`config.mk`:
```
export PLATFORM = ihp-sg13g2
export DESIGN_NAME = cpu0_mem_arbiter_flat
export DESIGN_NICKNAME = d
export VERILOG_FILES = /design/src/rtl/cpu0_mem_pkg.sv /design/src/rtl/cpu0_mem_arbiter_if.sv /design/src/rtl/cpu0_byte_sequencer.sv /design/src/rtl/cpu0_mem_arbiter.sv /design/src/flat_wrapper.sv
export SDC_FILE = /design/constraint.sdc
export NUM_CORES = 1
export LEC_CHECK = 0
export ABC_AREA = 1
export BUFFER_PORTS_ARGS = -buffer_cell sg13g2_buf_2
export CELL_PAD_IN_SITES_DETAIL_PLACEMENT = 1
export CELL_PAD_IN_SITES_GLOBAL_PLACEMENT = 2
export CORE_ASPECT_RATIO = 1.5
export CORE_UTILIZATION = 37
export DETAILED_ROUTE_END_ITERATION = 16
export PLACE_DENSITY = 0.84
export SYNTH_ARGS = -nofsm -noshare
export SYNTH_HDL_FRONTEND = slang
export SYNTH_SLANG_ARGS = --single-unit
```
`constraint.sdc`:
```
create_clock -name clock -period 1.35 [get_ports clock]
set_input_delay 0.3375 -clock clock [delete_from_list [all_inputs] [get_ports clock]]
set_output_delay 0.3375 -clock clock [all_outputs]
set_load 0.03 [all_outputs]
```
`src/rtl/cpu0_mem_pkg.sv`:
```
// cpu0_mem_pkg: shared types and constants for the CPU0 memory arbiter.
//   arb_state_e : arbiter FSM states (IDLE, XFER, WAIT, RESP)
//   owner_e     : which requester owns the current access (OWN_I / OWN_D)
//   WORD_BEATS / BYTE_BEATS : byte beats per word / byte access
//   last_beat() : beat-counter value of the final beat for an access size
package cpu0_mem_pkg;

  typedef enum logic [1:0] {
    IDLE = 2'd0,
    XFER = 2'd1,
    WAIT = 2'd2,
    RESP = 2'd3
  } arb_state_e;

  typedef enum logic {
    OWN_I = 1'b0,
    OWN_D = 1'b1
  } owner_e;

  localparam int WORD_BEATS = 4;
  localparam int BYTE_BEATS = 1;

  function automatic logic [1:0] last_beat(input logic is_byte);
    return is_byte ? 2'(BYTE_BEATS - 1) : 2'(WORD_BEATS - 1);
  endfunction

endpackage

```
`src/rtl/cpu0_mem_arbiter_if.sv`:
```
// cpu0_mem_arbiter_if: bundles the fetch port (i_*), the data port (d_*)
// and the byte-wide memory port (mem_*) of the CPU0 memory arbiter.
//   modport slave  : the arbiter side (takes requests, drives acks and memory)
//   modport master : the requester/memory side (drives requests and mem_rdata)
interface cpu0_mem_arbiter_if #(
  parameter int AW = 8
);
  logic          i_req;
  logic [AW-1:0] i_addr;
  logic [31:0]   i_rdata;
  logic          i_ack;

  logic          d_req;
  logic          d_we;
  logic          d_byte;
  logic [AW-1:0] d_addr;
  logic [31:0]   d_wdata;
  logic [31:0]   d_rdata;
  logic          d_ack;

  logic          mem_en;
  logic          mem_we;
  logic [AW-1:0] mem_addr;
  logic [7:0]    mem_wdata;
  logic [7:0]    mem_rdata;

  modport slave (
    input  i_req, i_addr, d_req, d_we, d_byte, d_addr, d_wdata, mem_rdata,
    output i_rdata, i_ack, d_rdata, d_ack, mem_en, mem_we, mem_addr, mem_wdata
  );

  modport master (
    output i_req, i_addr, d_req, d_we, d_byte, d_addr, d_wdata, mem_rdata,
    input  i_rdata, i_ack, d_rdata, d_ack, mem_en, mem_we, mem_addr, mem_wdata
  );

endinterface

```
`src/rtl/cpu0_byte_sequencer.sv`:
```
// cpu0_byte_sequencer: beat bookkeeping for one arbitrated access.
//   clock, reset_n : clock and synchronous active-low reset (counter only)
//   load_i         : latch base_i / wdata_i and restart the beat counter
//   byte_i         : latched access size from the arbiter (1 = byte)
//   step_i         : advance to the next beat (one beat per XFER cycle)
//   cap_i          : shift rbyte_i into the read assembly register
//   last_o         : current beat is the final one of the access
//   addr_o         : base + beat count, wrapping modulo 2^AW
//   wbyte_o        : write byte for the current beat, MSB first
//   rword_o        : assembled read word including the byte on rbyte_i
module cpu0_byte_sequencer
  import cpu0_mem_pkg::*;
#(
  parameter int AW = 8
) (
  input  logic          clock,
  input  logic          reset_n,
  input  logic          load_i,
  input  logic [AW-1:0] base_i,
  input  logic [31:0]   wdata_i,
  input  logic          byte_i,
  input  logic          step_i,
  input  logic          cap_i,
  input  logic [7:0]    rbyte_i,
  output logic          last_o,
  output logic [AW-1:0] addr_o,
  output logic [7:0]    wbyte_o,
  output logic [31:0]   rword_o
);

  logic [1:0]    cnt_q, cnt_d;
  logic [AW-1:0] base_q;
  logic [31:0]   wdata_q;
  logic [31:0]   asm_q;

  assign last_o = (cnt_q == last_beat(byte_i));
  // Natural AW-bit overflow gives the required address wrap.
  assign addr_o = base_q + {{(AW-2){1'b0}}, cnt_q};

  always_comb begin
    cnt_d = cnt_q;
    if (load_i) begin
      cnt_d = 2'd0;
    end else if (step_i) begin
      cnt_d = last_o ? 2'd0 : cnt_q + 2'd1;
    end
  end

  always_comb begin
    wbyte_o = wdata_q[7:0];
    if (!byte_i) begin
      case (cnt_q)
        2'd0:    wbyte_o = wdata_q[31:24];
        2'd1:    wbyte_o = wdata_q[23:16];
        2'd2:    wbyte_o = wdata_q[15:8];
        default: wbyte_o = wdata_q[7:0];
      endcase
    end
  end

  // The final byte is used straight off the memory bus, so the response
  // needs no extra cycle to shift it in first.
  assign rword_o = byte_i ? {24'h0, rbyte_i} : {asm_q[23:0], rbyte_i};

  always_ff @(posedge clock) begin
    if (!reset_n) begin
      cnt_q <= 2'd0;
    end else begin
      cnt_q <= cnt_d;
    end
  end

  always_ff @(posedge clock) begin
    if (load_i) begin
      base_q  <= base_i;
      wdata_q <= wdata_i;
    end
    if (cap_i) begin
      asm_q <= {asm_q[23:0], rbyte_i};
    end
  end

endmodule

```
`src/rtl/cpu0_mem_arbiter.sv`:
```
// cpu0_mem_arbiter: shares one byte-wide synchronous memory between the
// CPU0 instruction-fetch port (I) and data port (D). Word accesses take
// four big-endian beats, byte accesses one; every access finishes with a
// one-cycle ack on the owning port together with its read data.
//   clock   : system clock, rising edge
//   reset_n : synchronous active-low reset
//   bus     : cpu0_mem_arbiter_if.slave (i_*, d_*, mem_* signals)
// Build option: define CPU0_ARB_ROUND_ROBIN_EN to alternate grants on
// contention; otherwise D always beats I.
module cpu0_mem_arbiter
  import cpu0_mem_pkg::*;
#(
  parameter int AW = 8
) (
  input  logic                clock,
  input  logic                reset_n,
  cpu0_mem_arbiter_if.slave   bus
);

  arb_state_e    state_q;
  owner_e        owner_q;
  owner_e        grant_d;
  logic          we_q;
  logic          size_q;
  logic          cap_q;
  logic          mem_en_q;
  logic          mem_we_q;
  logic [AW-1:0] mem_addr_q;
  logic [7:0]    mem_wdata_q;
  logic          i_ack_q, d_ack_q;
  logic [31:0]   i_rdata_q, d_rdata_q;

  logic          load_d;
  logic [AW-1:0] base_d;
  logic          seq_last;
  logic [AW-1:0] seq_addr;
  logic [7:0]    seq_wbyte;
  logic [31:0]   seq_rword;

`ifdef CPU0_ARB_ROUND_ROBIN_EN
  owner_e last_q;

  always_comb begin
    grant_d = OWN_I;
    if (bus.d_req && bus.i_req) begin
      grant_d = (last_q == OWN_D) ? OWN_I : OWN_D;
    end else if (bus.d_req) begin
      grant_d = OWN_D;
    end
  end
`else
  always_comb begin
    grant_d = bus.d_req ? OWN_D : OWN_I;
  end
`endif

  assign load_d = (state_q == IDLE) && (bus.i_req || bus.d_req);
  assign base_d = (grant_d == OWN_D) ? bus.d_addr : bus.i_addr;

  cpu0_byte_sequencer #(.AW(AW)) u_seq (
    .clock   (clock),
    .reset_n (reset_n),
    .load_i  (load_d),
    .base_i  (base_d),
    .wdata_i (bus.d_wdata),
    .byte_i  (size_q),
    .step_i  (state_q == XFER),
    .cap_i   (cap_q),
    .rbyte_i (bus.mem_rdata),
    .last_o  (seq_last),
    .addr_o  (seq_addr),
    .wbyte_o (seq_wbyte),
    .rword_o (seq_rword)
  );

  always_ff @(posedge clock) begin
    if (!reset_n) begin
      state_q     <= IDLE;
      owner_q     <= OWN_D;
      we_q        <= 1'b0;
      size_q      <= 1'b0;
      cap_q       <= 1'b0;
      mem_en_q    <= 1'b0;
      mem_we_q    <= 1'b0;
      mem_addr_q  <= '0;
      mem_wdata_q <= 8'h00;
      i_ack_q     <= 1'b0;
      d_ack_q     <= 1'b0;
      i_rdata_q   <= 32'h0;
      d_rdata_q   <= 32'h0;
`ifdef CPU0_ARB_ROUND_ROBIN_EN
      last_q      <= OWN_D;
`endif
    end else begin
      i_ack_q  <= 1'b0;
      d_ack_q  <= 1'b0;
      mem_en_q <= 1'b0;
      mem_we_q <= 1'b0;
      // A read beat on the bus this cycle returns its byte next cycle.
      cap_q    <= mem_en_q & ~mem_we_q;
      case (state_q)
        IDLE: begin
          if (load_d) begin
            owner_q <= grant_d;
            we_q    <= (grant_d == OWN_D) & bus.d_we;
            size_q  <= (grant_d == OWN_D) & bus.d_byte;
            state_q <= XFER;
`ifdef CPU0_ARB_ROUND_ROBIN_EN
            last_q  <= grant_d;
`endif
          end
        end
        XFER: begin
          mem_en_q    <= 1'b1;
          mem_we_q    <= we_q;
          mem_addr_q  <= seq_addr;
          mem_wdata_q <= seq_wbyte;
          if (seq_last) begin
            state_q <= WAIT;
          end
        end
        WAIT: begin
          state_q <= RESP;
        end
        RESP: begin
          // Stores leave the owner's rdata untouched: there is nothing to return.
          if (owner_q == OWN_D) begin
            d_ack_q <= 1'b1;
            if (!we_q) begin
              d_rdata_q <= seq_rword;
            end
          end else begin
            i_ack_q   <= 1'b1;
            i_rdata_q <= seq_rword;
          end
          state_q <= IDLE;
        end
        default: state_q <= IDLE;
      endcase
    end
  end

  assign bus.mem_en    = mem_en_q;
  assign bus.mem_we    = mem_we_q;
  assign bus.mem_addr  = mem_addr_q;
  assign bus.mem_wdata = mem_wdata_q;
  assign bus.i_ack     = i_ack_q;
  assign bus.i_rdata   = i_rdata_q;
  assign bus.d_ack     = d_ack_q;
  assign bus.d_rdata   = d_rdata_q;

endmodule

```
`src/flat_wrapper.sv`:
```
// flat-port wrapper written by rule: the top's interface ports become plain ports
module cpu0_mem_arbiter_flat import cpu0_mem_pkg::*;
#(
  parameter int AW = 8
)
  (clock, reset_n, bus_i_req, bus_i_addr, bus_d_req, bus_d_we, bus_d_byte, bus_d_addr, bus_d_wdata, bus_mem_rdata, bus_i_rdata, bus_i_ack, bus_d_rdata, bus_d_ack, bus_mem_en, bus_mem_we, bus_mem_addr, bus_mem_wdata);
  cpu0_mem_arbiter_if #(.AW(AW)) bus_i ();
  input  logic clock;
  input  logic reset_n;
  input wire logic [$bits(bus_i.i_req)-1:0] bus_i_req;
  input wire logic [$bits(bus_i.i_addr)-1:0] bus_i_addr;
  input wire logic [$bits(bus_i.d_req)-1:0] bus_d_req;
  input wire logic [$bits(bus_i.d_we)-1:0] bus_d_we;
  input wire logic [$bits(bus_i.d_byte)-1:0] bus_d_byte;
  input wire logic [$bits(bus_i.d_addr)-1:0] bus_d_addr;
  input wire logic [$bits(bus_i.d_wdata)-1:0] bus_d_wdata;
  input wire logic [$bits(bus_i.mem_rdata)-1:0] bus_mem_rdata;
  output wire logic [$bits(bus_i.i_rdata)-1:0] bus_i_rdata;
  output wire logic [$bits(bus_i.i_ack)-1:0] bus_i_ack;
  output wire logic [$bits(bus_i.d_rdata)-1:0] bus_d_rdata;
  output wire logic [$bits(bus_i.d_ack)-1:0] bus_d_ack;
  output wire logic [$bits(bus_i.mem_en)-1:0] bus_mem_en;
  output wire logic [$bits(bus_i.mem_we)-1:0] bus_mem_we;
  output wire logic [$bits(bus_i.mem_addr)-1:0] bus_mem_addr;
  output wire logic [$bits(bus_i.mem_wdata)-1:0] bus_mem_wdata;
  assign bus_i.i_req = bus_i_req;
  assign bus_i.i_addr = bus_i_addr;
  assign bus_i.d_req = bus_d_req;
  assign bus_i.d_we = bus_d_we;
  assign bus_i.d_byte = bus_d_byte;
  assign bus_i.d_addr = bus_d_addr;
  assign bus_i.d_wdata = bus_d_wdata;
  assign bus_i.mem_rdata = bus_mem_rdata;
  assign bus_i_rdata = bus_i.i_rdata;
  assign bus_i_ack = bus_i.i_ack;
  assign bus_d_rdata = bus_i.d_rdata;
  assign bus_d_ack = bus_i.d_ack;
  assign bus_mem_en = bus_i.mem_en;
  assign bus_mem_we = bus_i.mem_we;
  assign bus_mem_addr = bus_i.mem_addr;
  assign bus_mem_wdata = bus_i.mem_wdata;
  cpu0_mem_arbiter #(.AW(AW)) u_core (.clock(clock), .reset_n(reset_n), .bus(bus_i));
endmodule
```
==> results.cfg, run 1 <==
[routing]
wire_per_inst_um = 24.9
dr.max_layer_used = Metal4
wirelength_um = 26100
routed-wl-metal4_um = 86
wl_metal3_um = 10600
drt_iter0_drc = 247
drt.antenna.violating_nets = 0
vias = 5301
route.detailed.drc = 0
avgViaCountPerCell = 5.05
firstDrtPassIters = 4
wl_metal2_um = 15400

[yosys]
synth.yosys.seq_area_share_pct = 62.9
yosys-top-cells-count = 156 x dfrbpq_1, 110 x o21ai_1, 105 x a21oi_1
ys_ff_latch = 156
yosys.area.top_type = dfrbpq_1
synth_ff_type = dfrbpq_1
synthTopCellsByArea = dfrbpq_1 63%, o21ai_1 8.2%, a21oi_1 7.8%
avgSynthCellArea_um2 = 18.4
synth_top_cell_area_share_pct = 62.9
yosysMostFrequentCell = dfrbpq_1
ys_types = 24
synth_area_um2 = 12200
syn_inst = 659
yosysWarnings = 1

[clocking]
cts_sinks = 156
clk_path_buf_depth = 3
cts-root-buf = buf_8
tritoncts = done
cts_setup_buffers = 0
cts_hold_buf = 0
cts_made_buffers = 49
cts.clk_slew.worst_paths_ps = 30
worst_skew_pair.late_latency_ps = 370
htreeDepth = 5

[critical_path]
reg2reg_depth = 8
cpPeakStageDelay_ps = 260
critPathCaptureType = register
setup.worst_path.start_class = register
r2r-start = u_core.u_seq.cnt_q[1]$_SDFFE_PP0P_
crit_arrival_ps = 1460
path_cells = nor2_1, o21ai_1, nand3_1, nor3_2, nand2_1, nand2_1, nor2b_2, nor2b_2
rrSetupSlack_ps = 140
crit_slowest_cell = dfrbpq_1
critPathRequiredTime_ps = 1600
r2r-end = u_core.bus.mem_addr[7]$_SDFFE_PN0P_
path_class = register to register
path_max_fanout = 7

[power]
power_density_nw_per_um2 = 846
vdd_ir_drop_max_mv = 9.43
combPwrFrac_pct = 9.4
p_leak_nw = 989
p_int_mw = 11.3
swShare_pct = 19.0
switchingPower_mw = 2.64
seq_power_share_pct = 54.0
clockPowerShare_pct = 36.6

[min_path]
holdPathStages = 3
hold_end = u_core.u_seq.asm_q[7]$_DFFE_PP_
hold_path.class = input port to register
hold_start = bus_mem_rdata[7]

[finish]
syn2layout_area_growth_pct = 35.4
nNetsFinal = 1110
insertedDiodeCount = 0
post-route-cell-area_um2 = 16500
stdcell_count = 1050
drive_above_1_share_pct = 21.1

[floorplanning]
ios = 146
num_rows = 58
initial_core_util_pct = 37.6
die_h_um = 257
die_x_um = 183
design.die.area_um2 = 47000
taps = 0
core_um2 = 32300

[global_route]
grt_pass1_vias = 5910
grt_max_degree = 17
antenna_found_initial = 0
grt_usage_pct = 7.73
grt_pass1_wl_um = 41000
overflow = 0

[sta]
fin_crit_ps = 1210
min_period_over_period_pct = 89.6
fmax_ghz = 0.826
setup_violations = 0
slew_viol_final = 0
drv_fanout = 1
max_slew_margin_pct = 91.4
rsz0062_at_grt = no
finalSetupTns_ps = 0
worst_pin_slew_ps = 214
hold_viol = 0
fin_worst_skew_ps = 4.54

[place]
place_inst = 997
hpwl_um = 20300
place.gp.congestion = 0.534
port_buffers = 145
place_area_um2 = 14900

[run]
maxCapViolCount = 0

[outcome]
violations = max-fanout violations
outcome = finished with violations
==> through the flow <==
step | hold WS (ps) | setup slack, ps | total power, mW | util (%)
after floorplan | 262 | 144 | 8.36 | -
after global placement | 249 | 155 | 8.86 | 46.2
after detailed placement | 259 | 126 | 8.90 | 46.2
after CTS | 134 | 120 | 14.0 | 50.9
after global routing | 132 | 4.64 | 14.5 | 50.9
final | 154 | 140 | 13.9 | 50.9
==> worst max path at each step <==
stage / from / to / slack, ps / cells after the start
2_1_floorplan: bus_d_req / u_core.u_seq.wdata_q[18]$_DFFE_PP_ / 140 / 6
3_3_place_gp: bus_d_req / u_core.u_seq.wdata_q[31]$_DFFE_PP_ / 150 / 7
3_5_place_dp: u_core.state_q[1]$_SDFFE_PN0P_ / u_core.bus.d_rdata[3]$_SDFFE_PN0P_ / 130 / 7
4_1_cts: u_core.state_q[1]$_SDFFE_PN0P_ / u_core.bus.i_rdata[28]$_SDFFE_PN0P_ / 120 / 7
5_1_grt: u_core.u_seq.cnt_q[1]$_SDFFE_PP0P_ / u_core.bus.mem_addr[7]$_SDFFE_PN0P_ / 5 / 8
6_report: u_core.u_seq.cnt_q[1]$_SDFFE_PP0P_ / u_core.bus.mem_addr[7]$_SDFFE_PN0P_ / 140 / 8
==> logic make-up (layout without fill, tap and decap cells) <==
logic type | Yosys count | after routing | share of synthesized area (%)
other | 1 | 156 | 0.0597
multiplexers | 33 | 33 | 4.93
buffers and inverters | 87 | 323 | 5.05
AO/OA/AOI/OAI | 218 | 218 | 16.3
XOR/XNOR | 5 | 5 | 0.597
flip-flops | 156 | 156 | 62.9
AND/OR/NAND/NOR | 159 | 159 | 10.2
==> routing by layer <==
layer | global-route usage [%] | up-vias
Metal5 | 0 | -
Metal4 | 0 | 0
Metal3 | 11.1 | 23
Metal2 | 20.9 | 2302
Metal1 | - | 2976
==> state kept, by name, indices dropped and copies added, names as in the netlist <==
name,flops
u_core.owner_q,1
u_core.size_q,1
u_core.u_seq.base_q,8
u_core.bus.i_rdata,32
u_core.bus.mem_wdata,8
u_core.we_q,1
u_core.cap_q,1
u_core.bus.mem_en,1
u_core.u_seq.asm_q,24
u_core.bus.d_ack,1
u_core.bus.mem_addr,8
u_core.u_seq.cnt_q,2
u_core.u_seq.wdata_q,32
u_core.state_q,2
u_core.bus.i_ack,1
u_core.bus.d_rdata,32
u_core.bus.mem_we,1
==> layout by cell type, fill, tap and decap left out <==
cell	netlist	layout
a21o_1	1	1
a21oi_1	105	105
a22oi_1	2	2
and2_1	1	1
and3_1	1	1
buf_1	41	60
buf_16	1	16
buf_2	2	162
buf_4	0	2
buf_8	1	37
dfrbpq_1	156	156
inv_1	42	46
mux2_1	33	33
nand2_1	61	61
nand2_2	1	1
nand2b_1	12	12
nand3_1	11	11
nor2_1	65	65
nor2b_2	2	2
nor3_1	3	2
nor3_2	1	2
nor4_1	1	1
o21ai_1	110	110
tiehi	1	156
xnor2_1	5	5
==> power by group through the flow <==
stage,Combinational (mW),Sequential [mW],Clock (mW)
after floorplan,0.789,7.57,0
after global placement,1.28,7.58,0
after detailed placement,1.31,7.59,0
after CTS,1.32,7.54,5.17
after global routing,1.48,7.60,5.40
final,1.31,7.52,5.09
==> final cells by class <==
class / count / area, um^2
sequential: 156 / 7640
clock inverter: 4 / 21.8
multi-input combinational: 415 / 3900
inverter: 42 / 229
fill: 2221 / 15900
timing repair buffer: 228 / 2030
tie: 156 / 1130
clock buffer: 49 / 1500
==> critical path: cells and delay by family, from the launching register on <==
| kind | cells | cell delay, ps |
|---|---|---|
| AO/OA/AOI/OAI | 1 | 180 |
| flip-flops | 1 | 260 |
| AND/OR/NAND/NOR | 7 | 670 |
==> what timing repair did <==
action / CTS / global route
hold endpoints to repair: 0 / 0
endpoints found under the setup margin: 0 / 6
gates resized for setup: 0 / 3
No activity file was read; power rests on OpenSTA's default activity.
==> run 2: changes to the inputs <==
- BUFFER_PORTS_ARGS: -buffer_cell sg13g2_buf_2 -> -buffer_cell sg13g2_buf_1
==> run 2 against run 1 <==
  * The flow still finishes with violations (max-fanout violations)
  * Non-clock buffer count is 4 lower
  * Final cell count is 0.38% lower
  * Die area stayed put
  * Wire length is 0.28% lower
  * Maximum frequency is 1.1% higher
  * Final area is 1.8% lower
==> results.cfg, run 2 (synthesis gave the netlist of run 1 again) <==
[sta]
drv_fanout = 1
fin_crit_ps = 1200
fmax_ghz = 0.836
rsz0062_at_grt = no
finalSetupTns_ps = 0
max_slew_margin_pct = 91.8
fin_worst_skew_ps = 4.76
setup_violations = 0
hold_viol = 0
worst_pin_slew_ps = 206
min_period_over_period_pct = 88.6
slew_viol_final = 0

[place]
place.gp.congestion = 0.533
port_buffers = 145
hpwl_um = 20500

[routing]
vias = 5342
firstDrtPassIters = 4
drt_iter0_drc = 178
route.detailed.drc = 0
wire_per_inst_um = 24.9
avgViaCountPerCell = 5.11
drt.antenna.violating_nets = 0
wirelength_um = 26000

[clocking]
htreeDepth = 5
cts_made_buffers = 49
worst_skew_pair.late_latency_ps = 370
cts.clk_slew.worst_paths_ps = 20
cts_hold_buf = 0
cts_sinks = 156
tritoncts = done
cts-root-buf = buf_8
clk_path_buf_depth = 3

[global_route]
grt_pass1_wl_um = 39900
grt_max_degree = 17
grt_pass1_vias = 5830
antenna_found_initial = 0
grt_usage_pct = 7.55
overflow = 0

[finish]
nNetsFinal = 1106
seqCellArea_um2 = 7640
insertedDiodeCount = 0
drive_above_1_share_pct = 6.88
fillers = 2226
final_cell_mix = 205 x buf_1, 156 x dfrbpq_1, 156 x tiehi, 110 x o21ai_1, 105 x a21oi_1
layout_commonest_cell = buf_1
syn2layout_area_growth_pct = 32.9
multi_input_area_um2 = 3890

[floorplanning]
die_h_um = 257
taps = 0
core_um2 = 32300
initial_core_util_pct = 37.6
design.die.area_um2 = 47000
die_x_um = 183
num_rows = 58
ios = 146

[critical_path]
cpPeakStageDelay_ps = 250
path_cells = nor2_1, o21ai_1, nand3_1, buf_1, buf_1, o21ai_1, nand2b_1, a21oi_1
critPathCaptureType = register
crit_slowest_cell = dfrbpq_1
path_max_fanout = 7
setup.worst_path.start_class = register
path_class = register to register
reg2reg_depth = 8
crit_arrival_ps = 1440
critPathRequiredTime_ps = 1590

[outcome]
violations = max-fanout violations
outcome = finished with violations

[power]
power.total_mw = 13.9
power_density_nw_per_um2 = 859
vdd_ir_drop_max_mv = 9.31
p_leak_nw = 1000

[min_path]
holdPathStages = 3
hold_path.class = input port to register

[run]
maxCapViolCount = 0
## run 2: cell count changes in the layout (fill, tap and decap cells not counted)
cell / change
buf_2: -148
buf_1: +145
buf_4: -2
buf_8: +1
nor3_1: +1
nor3_2: -1
## run 2: what timing repair did
| item | 4_1_cts | 5_1_grt |
|---|---|---|
| gates resized for setup | 0 | 1 |
| setup endpoints to repair | 0 | 2 |
| endpoints found under the hold margin | 0 | 0 |
| setup buffers | 0 | 1 |
## run 2: per-stage QoR
step / hold WS, ps / std cells / worst slack, ps / util (%) / area, um^2
2_1_floorplan: 262 / 814 / 144 / - / 13300
3_3_place_gp: 240 / 992 / 115 / 45.2 / 14600
3_5_place_dp: 255 / 992 / 80.9 / 45.2 / 14600
4_1_cts: 132 / 1045 / 138 / 50.0 / 16100
5_1_grt: 131 / 1046 / 9.92 / 50.0 / 16200
6_report: 151 / 1046 / 153 / 50.0 / 16200
## run 2: critical path, delay by kind of cell (launching register included)
kind / cells / cell delay, ps
buf+inv: 2 / 180
simple gates: 3 / 310
flops: 1 / 250
compound gates: 3 / 320
## run 2: cell type report
type	count	area share, %
Timing Repair Buffer	224	10.7
Sequential cell	156	47.3
Multi-Input combinational cell	415	24.1
Tie cell	156	7.01
Clock inverter	4	0.135
Inverter	42	1.42
Clock buffer	49	9.31
## run 2: final timing paths
| path | end | startpoint | slack, ps |
|---|---|---|---|
| max | u_core.bus.mem_addr[5]$_SDFFE_PN0P_ | u_core.u_seq.cnt_q[1]$_SDFFE_PP0P_ | 150 |
| min | u_core.u_seq.asm_q[2]$_DFFE_PP_ | bus_mem_rdata[2] | 150 |
| max reg2reg | u_core.bus.mem_addr[5]$_SDFFE_PN0P_ | u_core.u_seq.cnt_q[1]$_SDFFE_PP0P_ | 150 |
| min reg2reg | u_core.cap_q$_SDFF_PN0_ | u_core.bus.mem_we$_SDFF_PN0_ | 260 |
## run 2: report_power, final
group	switching (mW)	internal, mW
clock	1.55	3.52
combinational	0.751	0.519
sequential	0.347	7.19
## run 2: per-layer routing
metal   share of wire (%)  routed length [um]  vias to the layer above  GRT usage, %
Metal1                  -                   -                     2964             -
Metal2                 59               15500                     2349          20.7
Metal3                 40               10500                       29          10.6
Metal4               0.37                  96                        0             0
Metal5                  0                   0                        -             0
==> run 3: changes to the inputs <==
==> constraint.sdc (replaced) <==
create_clock -name clock -period 1.35 [get_ports clock]
set_input_delay 0.27 -clock clock [delete_from_list [all_inputs] [get_ports clock]]
set_output_delay 0.27 -clock clock [all_outputs]
set_load 0.03 [all_outputs]
==> run 3 against run 2 <==
  * The run still ends with max-fanout violations unresolved
  * Maximum frequency fell by 2.3%
  * Flip-flop and latch count unchanged
  * Worst hold slack got worse by 63 ps
  * Clock-buffer cell count did not move
  * Final area fell by 0.36%
  * Via count decreased by 0.88%
  * Clock skew rose by 3.5 ps
  * Utilization decreased by 0.18 points
  * Setup slack worse by 28 ps
  * Register-to-register slack lost 30 ps
  * Wire length increased by 0.24%
  * Critical path depth down 1
==> results.cfg, run 3 (synthesis gave the netlist of run 1 again) <==
[global_route]
grt_max_degree = 17
antenna_found_initial = 0
grt_usage_pct = 7.59
grt_pass1_vias = 5805
grt_pass1_wl_um = 40500
overflow = 0

[floorplanning]
design.die.area_um2 = 47000
die_h_um = 257
taps = 0
num_rows = 58
ios = 146
initial_core_util_pct = 37.6
die_x_um = 183
core_um2 = 32300

[place]
place.gp.congestion = 0.522
port_buffers = 145
hpwl_um = 20700
place_inst = 993

[sta]
drv_fanout = 1
fin_crit_ps = 1220
hold_viol = 0
setup_violations = 0
finalSetupTns_ps = 0
slew_viol_final = 0
min_period_over_period_pct = 90.7
fmax_ghz = 0.817
rsz0062_at_grt = no
worst_pin_slew_ps = 206
max_slew_margin_pct = 91.8
fin_worst_skew_ps = 8.25

[finish]
syn2layout_area_growth_pct = 32.4
insertedDiodeCount = 0
drive_above_1_share_pct = 6.50
final_cell_mix = 209 x buf_1, 156 x dfrbpq_1, 156 x tiehi, 110 x o21ai_1, 105 x a21oi_1
stdcell_count = 1046
layout_commonest_cell = buf_1
nNetsFinal = 1106

[critical_path]
critPathRequiredTime_ps = 1590
path_class = register to register
rrSetupSlack_ps = 130
setup.worst_path.start_class = register
crit_arrival_ps = 1460
critPathCaptureType = register
path_max_fanout = 8

[clocking]
clk_path_buf_depth = 3
cts_hold_buf = 0
htreeDepth = 5
cts_resized = 0
cts_setup_buffers = 0
cts_made_buffers = 49
cts-root-buf = buf_8
worst_skew_pair.late_latency_ps = 370
cts_sinks = 156
cts.clk_slew.worst_paths_ps = 20
tritoncts = done

[routing]
wire_per_inst_um = 24.9
firstDrtPassIters = 4
route.detailed.drc = 0
wl_metal2_um = 15400
routed-wl-metal4_um = 241
wl_metal3_um = 10500
avgViaCountPerCell = 5.06
drt.antenna.violating_nets = 0
vias = 5295
drt_iter0_drc = 222
dr.max_layer_used = Metal4
wirelength_um = 26100

[outcome]
outcome = finished with violations
violations = max-fanout violations

[power]
power_density_nw_per_um2 = 862
vdd_ir_drop_max_mv = 13.8
p_leak_nw = 1010
power.total_mw = 13.9

[min_path]
hold_path.class = input port to register

[run]
maxCapViolCount = 0
[run 3: changes by cell type in the layout (fill, tap and decap cells not counted)]
cell   delta
buf_8     -5
buf_1     +4
buf_2     -3
buf_4     +4
[run 3: path summary, 6_finish.rpt]
check                                 startpoint  depth (start not counted)                                   to
hold reg to reg     u_core.bus.mem_we$_SDFF_PN0_                          1              u_core.cap_q$_SDFF_PN0_
setup reg to reg  u_core.state_q[1]$_SDFFE_PN0P_                          7  u_core.bus.i_rdata[30]$_SDFFE_PN0P_
hold / removal                  bus_mem_rdata[2]                          3      u_core.u_seq.asm_q[2]$_DFFE_PP_
setup / recovery  u_core.state_q[1]$_SDFFE_PN0P_                          7  u_core.bus.i_rdata[30]$_SDFFE_PN0P_
[run 3: per-stage QoR]
step / worst slack, ps / hold slack, ps / instance area [um^2] / util (%)
finish: 126 / 88.1 / 16100 / 49.8
global route: 17.9 / 63.3 / 16100 / 49.8
detailed placement: 112 / 245 / 14600 / 45.1
global placement: 155 / 244 / 14600 / 45.1
CTS: 121 / 66.9 / 16100 / 49.8
floorplan: 186 / 262 / 13300 / -
[run 3: per-layer routing]
layer   up-vias  track usage (%)
Metal1     2962                -
Metal2     2302             20.7
Metal3       31             10.8
Metal4        0                0
Metal5        -                0
[run 3: area by class of cell]
cell class	count	area [um^2]
tie	156	1130
inverter	42	229
sequential	156	7640
clock buffer	49	1500
multi-input combinational	415	3890
clock inverter	4	21.8
fill	2206	16200
timing repair buffer	224	1670
[run 3: power by group]
group	switching [mW]	internal [mW]
Clock	1.58	3.52
Sequential	0.327	7.19
Combinational	0.747	0.507
Total	2.65	11.2
[run 3: worst max-delay path: stages (launching register included)]
cell and delay, ps:
dfrbpq_1 210, nand2_1 130, nor2_1 130, buf_4 160, buf_2 120, buf_1 190, o21ai_1 90, a21oi_1 70
